## src/rtl/ro_trng_ctrl.sv

```systemverilog
// Ring-oscillator TRNG sequencer: halts the oscillator bank until started,
// warms it up, samples the XOR of the synchronized oscillator outputs at a
// divided rate, packs the samples into words and delivers them over
// valid/ready. A repetition-count health test shuts the bank down on failure.
//
// state     | meaning
// ----------+---------------------------------------------------------------
// S_IDLE    | oscillators halted, waiting for start
// S_WARM    | oscillators running, warm-up timer counting down
// S_COLLECT | sampling one bit every SAMPLE_DIV clocks into the shift register
// S_HOLD    | word presented on data with valid=1, sampling paused
// S_FAIL    | health test tripped; bank halted until reset_n
module ro_trng_ctrl #(
  parameter int NUM_RO     = 4,
  parameter int WARMUP     = 64,
  parameter int SAMPLE_DIV = 8,
  parameter int WORD       = 32,
  parameter int REP_LIMIT  = 16
) (
  input  logic              clock,
  input  logic              reset_n,
  input  logic              start,
  input  logic              stop,
  input  logic [NUM_RO-1:0] ro_signal,
  output logic [NUM_RO-1:0] ro_halt,
  output logic [WORD-1:0]   data,
  output logic              valid,
  input  logic              ready,
  output logic              busy,
  output logic              health_fail
);

  localparam int WCW = $clog2(WARMUP + 1);
  localparam int DCW = $clog2(SAMPLE_DIV + 1);
  localparam int BCW = $clog2(WORD + 1);
  localparam int RCW = $clog2(REP_LIMIT + 1);

  localparam logic [WCW-1:0] WARM_LOAD = WCW'(WARMUP - 1);
  localparam logic [DCW-1:0] DIV_LAST  = DCW'(SAMPLE_DIV - 1);
  localparam logic [BCW-1:0] WORD_BITS = BCW'(WORD);
  localparam logic [RCW-1:0] REP_MAX   = RCW'(REP_LIMIT);
  localparam logic [DCW-1:0] DIV_ONE   = DCW'(1);
  localparam logic [BCW-1:0] BIT_ONE   = BCW'(1);
  localparam logic [RCW-1:0] REP_ONE   = RCW'(1);
  localparam logic [WCW-1:0] WARM_ONE  = WCW'(1);

  typedef enum logic [2:0] {
    S_IDLE,
    S_WARM,
    S_COLLECT,
    S_HOLD,
    S_FAIL
  } state_t;

  state_t state, state_nx;

  logic [NUM_RO-1:0] sync1, sync2;
  logic [WCW-1:0]    warm_cnt;
  logic [DCW-1:0]    div_cnt;
  logic [BCW-1:0]    bit_cnt;
  logic [RCW-1:0]    rep_cnt;
  logic              prev_s;
  logic [WORD-1:0]   shreg;
  logic              stop_pend;

  logic s;
  logic word_full;
  logic rep_hit;
  logic sample_en;
  logic warm_entry;
  logic hold_entry;

  assign s          = ^sync2;
  assign word_full  = (bit_cnt == WORD_BITS);
  assign rep_hit    = (rep_cnt == REP_MAX);
  assign sample_en  = (state == S_COLLECT) && !rep_hit && !stop && !word_full &&
                      (div_cnt == DIV_LAST);
  assign warm_entry = (state == S_IDLE) && (state_nx == S_WARM);
  assign hold_entry = (state == S_COLLECT) && (state_nx == S_HOLD);

  // State register
  always_ff @(posedge clock) begin
    if (!reset_n) state <= S_IDLE;
    else          state <= state_nx;
  end

  // Next-state logic; a tripped health test outranks stop and word completion
  always_comb begin
    state_nx = state;
    case (state)
      S_IDLE:    if (start && !stop) state_nx = S_WARM;
      S_WARM: begin
        if (stop)                 state_nx = S_IDLE;
        else if (warm_cnt == '0)  state_nx = S_COLLECT;
      end
      S_COLLECT: begin
        if (rep_hit)              state_nx = S_FAIL;
        else if (stop)            state_nx = S_IDLE;
        else if (word_full)       state_nx = S_HOLD;
      end
      S_HOLD:    if (ready) state_nx = (stop || stop_pend) ? S_IDLE : S_COLLECT;
      S_FAIL:    state_nx = S_FAIL;
      default:   state_nx = S_IDLE;
    endcase
  end

  // Two-flop synchronizer on every oscillator output, running in all states
  always_ff @(posedge clock) begin
    if (!reset_n) begin
      sync1 <= '0;
      sync2 <= '0;
    end else begin
      sync1 <= ro_signal;
      sync2 <= sync1;
    end
  end

  // Warm-up down-counter, loaded as the bank is released
  always_ff @(posedge clock) begin
    if (!reset_n)                             warm_cnt <= '0;
    else if (warm_entry)                      warm_cnt <= WARM_LOAD;
    else if (state == S_WARM && warm_cnt != '0) warm_cnt <= warm_cnt - WARM_ONE;
  end

  // Sample divider and bit counter; both restart whenever COLLECT is (re)entered
  always_ff @(posedge clock) begin
    if (!reset_n || state != S_COLLECT) begin
      div_cnt <= '0;
      bit_cnt <= '0;
    end else begin
      div_cnt <= (div_cnt == DIV_LAST) ? '0 : div_cnt + DIV_ONE;
      if (sample_en) bit_cnt <= bit_cnt + BIT_ONE;
    end
  end

  // Shift register, first sample ends up in the MSB
  always_ff @(posedge clock) begin
    if (!reset_n)       shreg <= '0;
    else if (sample_en) shreg <= {shreg[WORD-2:0], s};
  end

  // Repetition-count health test; the run length carries across words
  always_ff @(posedge clock) begin
    if (!reset_n) begin
      rep_cnt <= '0;
      prev_s  <= 1'b0;
    end else if (warm_entry) begin
      rep_cnt <= '0;
    end else if (sample_en) begin
      rep_cnt <= (s == prev_s) ? rep_cnt + REP_ONE : REP_ONE;
      prev_s  <= s;
    end
  end

  // Output word register, loaded only as HOLD is entered
  always_ff @(posedge clock) begin
    if (!reset_n)        data <= '0;
    else if (hold_entry) data <= shreg;
  end

  // Stop seen while a word is pending is remembered until the handshake
  always_ff @(posedge clock) begin
    if (!reset_n || state != S_HOLD) stop_pend <= 1'b0;
    else if (ready)                  stop_pend <= 1'b0;
    else if (stop)                   stop_pend <= 1'b1;
  end

  // Status and oscillator control decoded from state
  always_comb begin
    ro_halt     = {NUM_RO{(state == S_IDLE) || (state == S_FAIL)}};
    valid       = (state == S_HOLD);
    busy        = (state != S_IDLE) && (state != S_FAIL);
    health_fail = (state == S_FAIL);
  end

endmodule

```

## config.mk

```make
export PLATFORM = ihp-sg13g2
export DESIGN_NAME = ro_trng_ctrl
export DESIGN_NICKNAME = d
export VERILOG_FILES = /design/src/rtl/ro_trng_ctrl.sv
export SDC_FILE = /design/constraint.sdc
export NUM_CORES = 1
export LEC_CHECK = 0
export ABC_CLOCK_PERIOD_IN_PS = 1300
export BUFFER_PORTS_ARGS = -buffer_cell sg13g2_buf_2
export CAP_MARGIN = 20
export CORE_ASPECT_RATIO = 1.1
export CORE_MARGIN = 30
export CORE_UTILIZATION = 50
export DETAILED_ROUTE_END_ITERATION = 6
export GPL_ROUTABILITY_DRIVEN = 0
export PLACE_DENSITY = 0.76
export SLEW_MARGIN = 20
export SYNTH_ARGS = -nofsm -noshare
export SYNTH_HDL_FRONTEND = slang
export SYNTH_SLANG_ARGS = --single-unit
```

## constraint.sdc

```tcl
create_clock -name clock -period 1.3 [get_ports clock]
set_input_delay 0.195 -clock clock [delete_from_list [all_inputs] [get_ports clock]]
set_output_delay 0.195 -clock clock [all_outputs]
set_load 0.03 [all_outputs]
```

==> qor.yml, run 1 <==
worst_hold_path:
  hp-class: "in2reg"
  hold_path_startpoint: "reset_n"
  whs_path_depth: 3
  holdPathEnd: "warm_cnt[4]$_SDFFE_PN0P_"
final_layout:
  nets: 688
  fin_cells: 691
  insertedDiodeCount: 0
  area_delta_synth_final_pct: 27.6
  layout-drive-gt1-share_pct: 14.6
  fillCellCount: 790
  fin_util_pct: 64.6
critical_path:
  r2r-end: "rep_cnt[1]$_SDFFE_PP0P_"
  reg2reg_from: "state[1]$_SDFF_PN0_"
  reg2reg_slack_ns: 0.02
  cp_data_required_time_ns: 1.51
  slowest_delay_ns: 0.18
  crit_buf_inv: 4
  crit_path_start: "state[1]$_SDFF_PN0_"
  crit_arrival_ns: 1.49
  path_cells: "nor2b_2 -> nand3b_1 -> buf_4 -> nor4_2 -> buf_4 -> buf_1 -> buf_1 -> nand4_1 -> nand3_1"
  critical_path.slowest_cell: "dfrbpq_1"
  critical_path_class: "reg2reg"
  path_depth: 9
  cp_max_fo: 6
  rr_worst_depth: 9
  cp_top_family: "simple AND/OR/NAND/NOR gates"
  start_kind: "flip-flop"
  crit_path_end_kind: "flip-flop"
grt:
  grt_use_total_pct: 5.21
  grt_overflow: 0
  grt_pass1_vias: 3476
  antenna_found_initial: 0
  grt_pass1_wl_mm: 21.4
  grt_max_degree: 17
yosys:
  synth-seq-cells: 98
  synth-xor-area-share_pct: 1.98
  ys_seq_area_share_pct: 59.5
  synthMuxAreaShare_pct: 0.225
  synth_flop_cell: "dfrbpq_1"
  synth_compound_area_share_pct: 10.5
  synth_top_area_cell: "dfrbpq_1"
  synth_top_area_share_pct: 59.5
  synth_cell_types: 31
  syn_area_per_cell_sq_um: 17.2
  yosysWarnings: 1
  synth.most_common_cell: "nand2_1"
  synth_comb_area_leader: "simple AND/OR/NAND/NOR gates"
  mappedNetlistArea_sq_um: 8070
  synth_cells: 468
  synth-simple-area-share_pct: 23.7
  yosys-top-cells-area: "dfrbpq_1 59%, nand2_1 9.7%, a21oi_1 9.0%"
  ys_top_cells_by_count: "108 x nand2_1, 98 x dfrbpq_1, 80 x a21oi_1"
drt:
  routed_wl_mm: 13.6
  drc: 0
  viasPerCell: 5.19
  vias: 3589
  drt-wirelength-per-cell_um: 19.7
  dr.pass1.iters: 4
  dr.first_iter.drc_count: 171
  final_antenna_net_count: 0
timing:
  hold_viol_final: 0
  max_freq_mhz: 781
  setup_viol: 0
  slew_viol_final: 0
  skew_ns: 0.00456
  fin_setup_tns_ns: 0
  worst_slack_ns: 0.0201
  hold_slack_ns: 0.0671
  period_minus_slack_ns: 1.28
  slew_headroom_pct: 86.6
  rsz0062_at_grt: "true"
  final.period_utilization_pct: 98.5
  drv_fanout: 1
  worst_pin_slew_ns: 0.337
floorplan:
  chipWidth_um: 181
  coreArea_sq_um: 15900
  die_h_um: 193
  initial_utilization_pct: 50.6
  dieArea_sq_um: 35000
  num_tap_cells: 0
  num_io_pins: 48
  rows: 35
clock_tree:
  cts_tree: "done"
  cts_root_buffer: "buf_4"
  htree_levels: 4
  cts-buffers-inserted: 17
  cts.clk_slew.worst_paths_ns: 0.04
  clockBufferDepth: 2
  clock_latency_ns: 0.33
  cts.sinks: 98
power:
  max-vdd-ir-drop_uv: 11700
  p_leak_nw: 407
  power_density_nw_per_um2: 582
job:
  cap_violations: 0
place:
  dpl.cell_count: 640
  port_buffers: 47
  dp_slack_ns: 0.0259
  post-dp-hpwl_mm: 10.1
outcome:
  violations: "fanout limit"
  outcome: "complete, but fails checks"
[cell families after synthesis]
| family | count (synthesis) |
|---|---|
| simple gates | 224 |
| flops | 98 |
| compound gates | 92 |
| buf+inv | 41 |
| xor+xnor | 11 |
| mux | 1 |
| other cells | 1 |
[area by class of cell]
cell class / count / area, sq um / share of cell area, %
clock buffers: 17 / 392 / 3.81
repair buffers: 125 / 1260 / 12.2
multi-input cells: 328 / 3000 / 29.1
inverters: 11 / 59.9 / 0.581
tie cells: 98 / 711 / 6.91
clock inverters: 14 / 76.2 / 0.740
flip-flops and latches: 98 / 4800 / 46.6
[layer usage]
| layer | track usage [%] | routed length [um] | vias up |
|---|---|---|---|
| Metal1 | - | - | 1979 |
| Metal2 | 14.4 | 7800 | 1534 |
| Metal3 | 7.27 | 5310 | 76 |
| Metal4 | 0.0515 | 466 | 0 |
| Metal5 | 0 | 0 | - |
[stage by stage]
stage	total power, mW	area [sq um]
finish	5.99	10300
global route	6.19	10300
CTS	6.05	10000
detailed placement	4.32	9480
global placement	4.32	9480
floorplan	4.27	8770
[placed cells by master, fill, tap and decap left out, types with 6 or more instances in the layout]
master,count
buf_8,24
nor2_1,18
o21ai_1,8
tiehi,98
buf_2,52
and2_1,10
inv_1,25
dfrbpq_1,98
nand2_1,104
xnor2_1,6
buf_1,53
a21oi_1,75
nand4_1,9
nand3_1,13
nand2b_1,34
buf_4,7
[worst max path at each step]
stage                              end  slack (ns)
2_1_floorplan  bit_cnt[4]$_SDFFE_PP0P_        0.03
3_3_place_gp   bit_cnt[5]$_SDFFE_PP0P_        0.05
3_5_place_dp     shreg[3]$_SDFFE_PN0P_        0.03
4_1_cts          shreg[3]$_SDFFE_PN0P_        0.01
5_1_grt        rep_cnt[3]$_SDFFE_PP0P_       -0.05
6_report       rep_cnt[1]$_SDFFE_PP0P_        0.02
[registers in the layout, summed over array words and instances, names as in the netlist]
register	count
bit_cnt	6
data	32
div_cnt	4
rep_cnt	5
shreg	32
state	3
stop_pend	1
sync1	4
sync2	4
warm_cnt	7
[report_power, final]
part           switching [mW]  total [mW]  internal [mW]
Sequential            0.00982        4.12           4.11
Clock                   0.739        1.70          0.960
Combinational           0.121       0.179         0.0582
Total                   0.869        5.99           5.12
[worst reg2reg max path, stage by stage (launching register included)]
cell and delay (ns):
dfrbpq_1 0.18, nor2b_2 0.11, nand3b_1 0.10, buf_4 0.11, nor4_2 0.17, buf_4 0.17
buf_1 0.09, buf_1 0.08, nand4_1 0.09, nand3_1 0.06
[repair_timing]
action / CTS / global route
endpoints found under the hold margin: 4 / 1
hold buffers: 4 / 1
setup buffers: 2 / 14
pin swaps: 1 / 8
gates resized for setup: 2 / 26
endpoints found under the setup margin: 2 / 55
No activity file was read; power rests on OpenSTA's default activity.
==> inputs of run 2 (changes only) <==
--- a/config.mk
+++ b/config.mk
@@ -10,10 +10,10 @@
 export CAP_MARGIN = 20
 export CORE_ASPECT_RATIO = 1.1
 export CORE_MARGIN = 30
-export CORE_UTILIZATION = 50
+export CORE_UTILIZATION = 52
 export DETAILED_ROUTE_END_ITERATION = 6
 export GPL_ROUTABILITY_DRIVEN = 0
-export PLACE_DENSITY = 0.76
+export PLACE_DENSITY = 0.78
 export SLEW_MARGIN = 20
 export SYNTH_ARGS = -nofsm -noshare
 export SYNTH_HDL_FRONTEND = slang
==> qor.yml, run 2 (synthesis results as in run 1) <==
final_layout:
  layout-drive-gt1-share_pct: 20.6
  layout_common_cells: "98 x tiehi, 95 x dfrbpq_1, 93 x nand2_1"
  finalInstanceArea_sq_um: 10800
  nets: 692
  area_delta_synth_final_pct: 34.0
  insertedDiodeCount: 0
  final_common_cell: "tiehi"
  multiInputGateArea_sq_um: 3100
  fillCellCount: 688
  regArea_sq_um: 4810
  top_regs: "data: 32 flops, shreg: 32 flops, warm_cnt: 7 flops"
drt:
  drt-wirelength-per-cell_um: 21.0
  wl_metal3_mm: 5.61
  dr.first_iter.drc_count: 209
  routed_wl_mm: 14.6
  viasPerCell: 5.28
  dr.pass1.iters: 4
  wl_metal2_mm: 8.58
  wl_metal4_um: 404
  vias: 3673
  final_antenna_net_count: 0
  drc: 0
grt:
  grt_pass1_vias: 3489
  grt_use_total_pct: 5.43
  grt_pass1_wl_mm: 21.5
  antenna_found_initial: 0
  grt_overflow: 0
  grt_max_degree: 17
floorplan:
  die_h_um: 191
  num_io_pins: 48
  num_tap_cells: 0
  initial_utilization_pct: 53.2
  rows: 34
  coreArea_sq_um: 15200
  dieArea_sq_um: 34100
  chipWidth_um: 179
critical_path:
  slowest_delay_ns: 0.19
  start_kind: "flip-flop"
  crit_path_end_kind: "flip-flop"
  cp_common_cell: "buf_2"
  cp_max_fo: 8
  critical_path_class: "reg2reg"
  crit_buf_inv: 4
  cp_top_family: "simple AND/OR/NAND/NOR gates"
  crit_arrival_ns: 1.51
  path_cells: "nor2b_2 -> nand3b_1 -> buf_1 -> buf_2 -> nor4_2 -> buf_8 -> buf_2 -> nand2b_1 -> a21oi_1"
  critical_path.slowest_cell: "dfrbpq_1"
  cp_data_required_time_ns: 1.52
outcome:
  violations: "fanout limit"
  outcome: "complete, but fails checks"
place:
  post-dp-hpwl_mm: 10.4
  port_buffers: 47
  place_area_sq_um: 9490
  dp_slack_ns: -0.0468
timing:
  rsz0062_at_grt: "true"
  final.period_utilization_pct: 99.5
  max_freq_mhz: 773
  slew_viol_final: 0
  worst_pin_slew_ns: 0.352
  drv_fanout: 1
  period_minus_slack_ns: 1.29
  hold_viol_final: 0
  hold_slack_ns: 0.0655
  setup_viol: 0
  skew_ns: 0.00436
  worst_slack_ns: 0.00617
  slew_headroom_pct: 86.0
clock_tree:
  cts.clk_slew.worst_paths_ns: 0.04
  clockBufferDepth: 2
  cts_tree: "done"
  clock_latency_ns: 0.34
  cts-buffers-inserted: 17
  cts.sinks: 98
  cts_root_buffer: "buf_4"
  htree_levels: 4
job:
  cap_violations: 0
power:
  max-vdd-ir-drop_uv: 6970
  p_leak_nw: 343
  total_power_mw: 6.02
  power_density_nw_per_um2: 557
worst_hold_path:
  hp-class: "in2reg"
==> run 2: changes by cell type in the layout (fill, tap and decap cells not counted), moves of 2 or more <==
cell      delta
buf_4        -3
a21oi_2     +11
buf_8       +10
dfrbpq_2     +3
buf_16       +6
buf_1       -11
a21oi_1     -11
nand2_1     -11
dfrbpq_1     -3
buf_2        +2
nand2_2     +11
==> run 2: what timing repair did <==
item                                    4_1_cts  5_1_grt
hold endpoints to repair                      5        0
setup buffers                                 7       11
cloned                                        0        0
hold buffers                                  5        0
resized for setup                             9       79
endpoints found under the setup margin       46       70
pin swaps                                     3       27
==> run 2: worst paths after layout <==
path	cells after the start	slack, ns	endpoint	from
max	9	0.006	data[25]$_SDFFE_PN0P_	state[1]$_SDFF_PN0_
min	3	0.07	state[2]$_SDFF_PN0_	reset_n
max reg2reg	9	0.006	data[25]$_SDFFE_PN0P_	state[1]$_SDFF_PN0_
min reg2reg	1	0.26	sync2[2]$_SDFF_PN0_	sync1[2]$_SDFF_PN0_
==> run 2: per-layer routing <==
layer	GRT usage (%)	vias to the layer above	part of all wire, %
Metal3	8.00	85	38
Metal2	14.4	1603	59
Metal4	0	0	2.8
Metal5	0	-	0
Metal1	-	1985	-
==> run 2: through the flow <==
step,cells,utilization (%),TNS (ns)
floorplan,565,-,0
global placement,644,62.5,0
detailed placement,644,62.5,-0.584
CTS,687,66.8,-0.00174
global route,695,71.3,-2.54
finish,695,71.3,0
==> run 2: power breakdown <==
| group | internal, mW | switching, mW |
|---|---|---|
| Sequential | 4.11 | 0.0112 |
| Combinational | 0.0594 | 0.124 |
| Clock | 0.961 | 0.759 |
| Total | 5.13 | 0.894 |
==> run 2: layout make-up <==
| class | instances | area share [%] |
|---|---|---|
| Sequential cell | 98 | 44.4 |
| Multi-Input combinational cell | 328 | 28.7 |
| Timing Repair Buffer | 129 | 15.4 |
| Tie cell | 98 | 6.58 |
| Clock buffer | 17 | 3.62 |
| Clock inverter | 14 | 0.705 |
| Inverter | 11 | 0.570 |
==> run 2: tightest hold or removal path, cell delays in order <==
cell and delay (ns):
buf_2 0.10, nand2_1 0.04, nor2_1 0.03
==> inputs of run 3 (changes only) <==
--- a/config.mk
+++ b/config.mk
@@ -5,6 +5,7 @@
 export SDC_FILE = /design/constraint.sdc
 export NUM_CORES = 1
 export LEC_CHECK = 0
+export ABC_AREA = 1
 export ABC_CLOCK_PERIOD_IN_PS = 1300
 export BUFFER_PORTS_ARGS = -buffer_cell sg13g2_buf_2
 export CAP_MARGIN = 20
==> qor.yml, run 3 <==
job:
  cap_violations: 0
drt:
  drt-wirelength-per-cell_um: 18.7
  dr.first_iter.drc_count: 158
  vias: 3487
  final_antenna_net_count: 0
  routed_wl_mm: 12.9
  dr.pass1.iters: 4
  drc: 0
  viasPerCell: 5.05
clock_tree:
  cts.sinks: 98
  cts_root_buffer: "buf_4"
  cts-buffers-inserted: 17
  clockBufferDepth: 2
  cts_tree: "done"
  clock_latency_ns: 0.34
  htree_levels: 4
  cts.clk_slew.worst_paths_ns: 0.04
grt:
  grt_use_total_pct: 5.27
  grt_pass1_wl_mm: 20.9
  grt_pass1_vias: 3425
  antenna_found_initial: 0
  grt_max_degree: 17
  grt_overflow: 0
floorplan:
  die_h_um: 190
  initial_utilization_pct: 52.8
  coreArea_sq_um: 15200
  chipWidth_um: 178
  dieArea_sq_um: 33900
  num_io_pins: 48
  num_tap_cells: 0
  rows: 34
yosys:
  synth_cells: 487
  synth_cell_types: 26
  synth_compound_area_share_pct: 17.3
  synthMuxAreaShare_pct: 0
  yosysWarnings: 1
  synth.most_common_cell: "dfrbpq_1"
  synth_comb_area_leader: "compound AO/OA/AOI/OAI gates"
  ys_seq_area_share_pct: 59.9
  synth_flop_cell: "dfrbpq_1"
  synth-simple-area-share_pct: 11.7
  syn_area_per_cell_sq_um: 16.5
  yosys-top-cells-area: "dfrbpq_1 60%, a21oi_1 8.8%, o21ai_1 8.5%"
  synth_top_area_cell: "dfrbpq_1"
  ys_top_cells_by_count: "98 x dfrbpq_1, 85 x inv_1, 78 x a21oi_1"
  mappedNetlistArea_sq_um: 8020
  synth-seq-cells: 98
  synth_top_area_share_pct: 59.9
  synth-xor-area-share_pct: 1.09
worst_hold_path:
  hp-class: "in2reg"
  hold_path_startpoint: "ready"
  whs_path_depth: 4
  holdPathEnd: "stop_pend$_SDFFE_PP0P_"
power:
  p_sw_uw: 938
  p_leak_nw: 379
  p_int_mw: 5.16
  p_seq_share_pct: 67.6
  max-vdd-ir-drop_uv: 13900
  clock_power_share_pct: 28.1
  total_power_mw: 6.10
  combPwrFrac_pct: 4.2
  power_density_nw_per_um2: 620
  switching_share_pct: 15.4
timing:
  slew_viol_final: 0
  worst_slack_ns: 0.0917
  slew_headroom_pct: 89.2
  setup_viol: 0
  period_minus_slack_ns: 1.21
  max_freq_mhz: 828
  final.period_utilization_pct: 92.9
  hold_viol_final: 0
  drv_fanout: 1
  skew_ns: 0.00711
  fin_setup_tns_ns: 0
  worst_pin_slew_ns: 0.271
final_layout:
  area_delta_synth_final_pct: 22.7
  top_regs: "data: 32 flops, shreg: 32 flops, warm_cnt: 7 flops"
  insertedDiodeCount: 0
  fin_util_pct: 64.8
  fin_cells: 691
  layout-drive-gt1-share_pct: 13.2
  layout_common_cells: "99 x inv_1, 98 x dfrbpq_1, 98 x tiehi"
  final_common_cell: "inv_1"
  nets: 688
critical_path:
  cp_data_required_time_ns: 1.52
  r2r-end: "shreg[11]$_SDFFE_PN0P_"
  crit_arrival_ns: 1.43
  rr_worst_depth: 9
  crit_path_end_kind: "flip-flop"
  reg2reg_slack_ns: 0.09
  critical_path_class: "reg2reg"
  reg2reg_from: "state[1]$_SDFF_PN0_"
  start_kind: "flip-flop"
  cp_max_fo: 7
place:
  dp_slack_ns: 0.0470
  port_buffers: 47
  dpl.cell_count: 650
  post-dp-hpwl_mm: 9.99
outcome:
  outcome: "complete, but fails checks"
  violations: "fanout limit"
==> run 3: changes by cell type after synthesis, moves of 6 or more <==
cell	before	now
and2_1	11	1
nand2_1	108	40
nand2b_1	34	2
nor3_1	3	12
buf_2	11	5
nand4_1	9	1
inv_1	11	85
nor2b_1	2	12
o21ai_1	8	75
nor2_1	20	30
==> run 3: metrics by stage <==
stage | cell area, sq um | hold WS (ns)
6_report | 9840 | 0.0653
5_1_grt | 9840 | 0.0503
4_1_cts | 9770 | 0.0570
3_5_place_dp | 9240 | 0.245
3_3_place_gp | 9240 | 0.244
2_1_floorplan | 8720 | 0.241
==> run 3: per-layer routing <==
metal / global-route usage, % / wire (um) / share of wire (%) / vias to the layer above
Metal3: 7.76 / 5250 / 41 / 65
Metal1: - / - / - / 1933
Metal4: 0.0520 / 256 / 2.0 / 0
Metal2: 13.9 / 7400 / 57 / 1489
Metal5: 0 / 0 / 0 / -
==> run 3: worst max-delay path by stage <==
stage                          start                     end  slack (ns)  cells past startpoint
2_1_floorplan    state[0]$_SDFF_PN0_     state[2]$_SDFF_PN0_        0.04                      5
3_3_place_gp     state[1]$_SDFF_PN0_    data[5]$_SDFFE_PN0P_        0.11                      9
3_5_place_dp     state[1]$_SDFF_PN0_    data[9]$_SDFFE_PN0P_        0.05                      9
4_1_cts          state[0]$_SDFF_PN0_             health_fail        0.01                      5
5_1_grt        div_cnt[0]$_SDFF_PP0_   shreg[0]$_SDFFE_PN0P_       -0.02                      9
6_report         state[1]$_SDFF_PN0_  shreg[11]$_SDFFE_PN0P_        0.09                      9
==> run 3: timing repair <==
item | 4_1_cts | 5_1_grt
setup buffers | 0 | 6
endpoints found under the hold margin | 4 | 0
hold buffers | 4 | 0
resized for setup | 0 | 10
endpoints found under the setup margin | 0 | 54
==> run 3: final cells by class <==
cell class,instances,area (sq um)
Multi-Input combinational cell,274,2430
Fill cell,772,5330
Clock buffer,17,392
Sequential cell,98,4800
Inverter,87,481
Tie cell,98,711
Timing Repair Buffer,103,949
Clock inverter,14,76.2
==> run 3: cell families (layout without fill, tap and decap cells) <==
kind of cell | after synthesis | count (layout)
other cells | 1 | 98
compound gates | 153 | 153
buf+inv | 114 | 221
xor+xnor | 6 | 6
simple gates | 115 | 115
flops | 98 | 98
==> run 3: power by group through the flow <==
stage | combinational, mW | clock (mW) | sequential [mW]
finish | 0.258 | 1.72 | 4.13
global route | 0.292 | 1.87 | 4.12
CTS | 0.240 | 1.77 | 4.13
detailed placement | 0.230 | 0 | 4.17
global placement | 0.221 | 0 | 4.17
floorplan | 0.172 | 0 | 4.17
==> run 3: worst max-delay path, stage by stage, from the launching register on <==
cell      delay [ns]
dfrbpq_1        0.19
inv_1           0.05
nor3_2          0.10
nand2_1         0.08
nor2_2          0.11
nand2_2         0.14
buf_2           0.14
buf_1           0.13
o21ai_1         0.11
a21oi_1         0.05
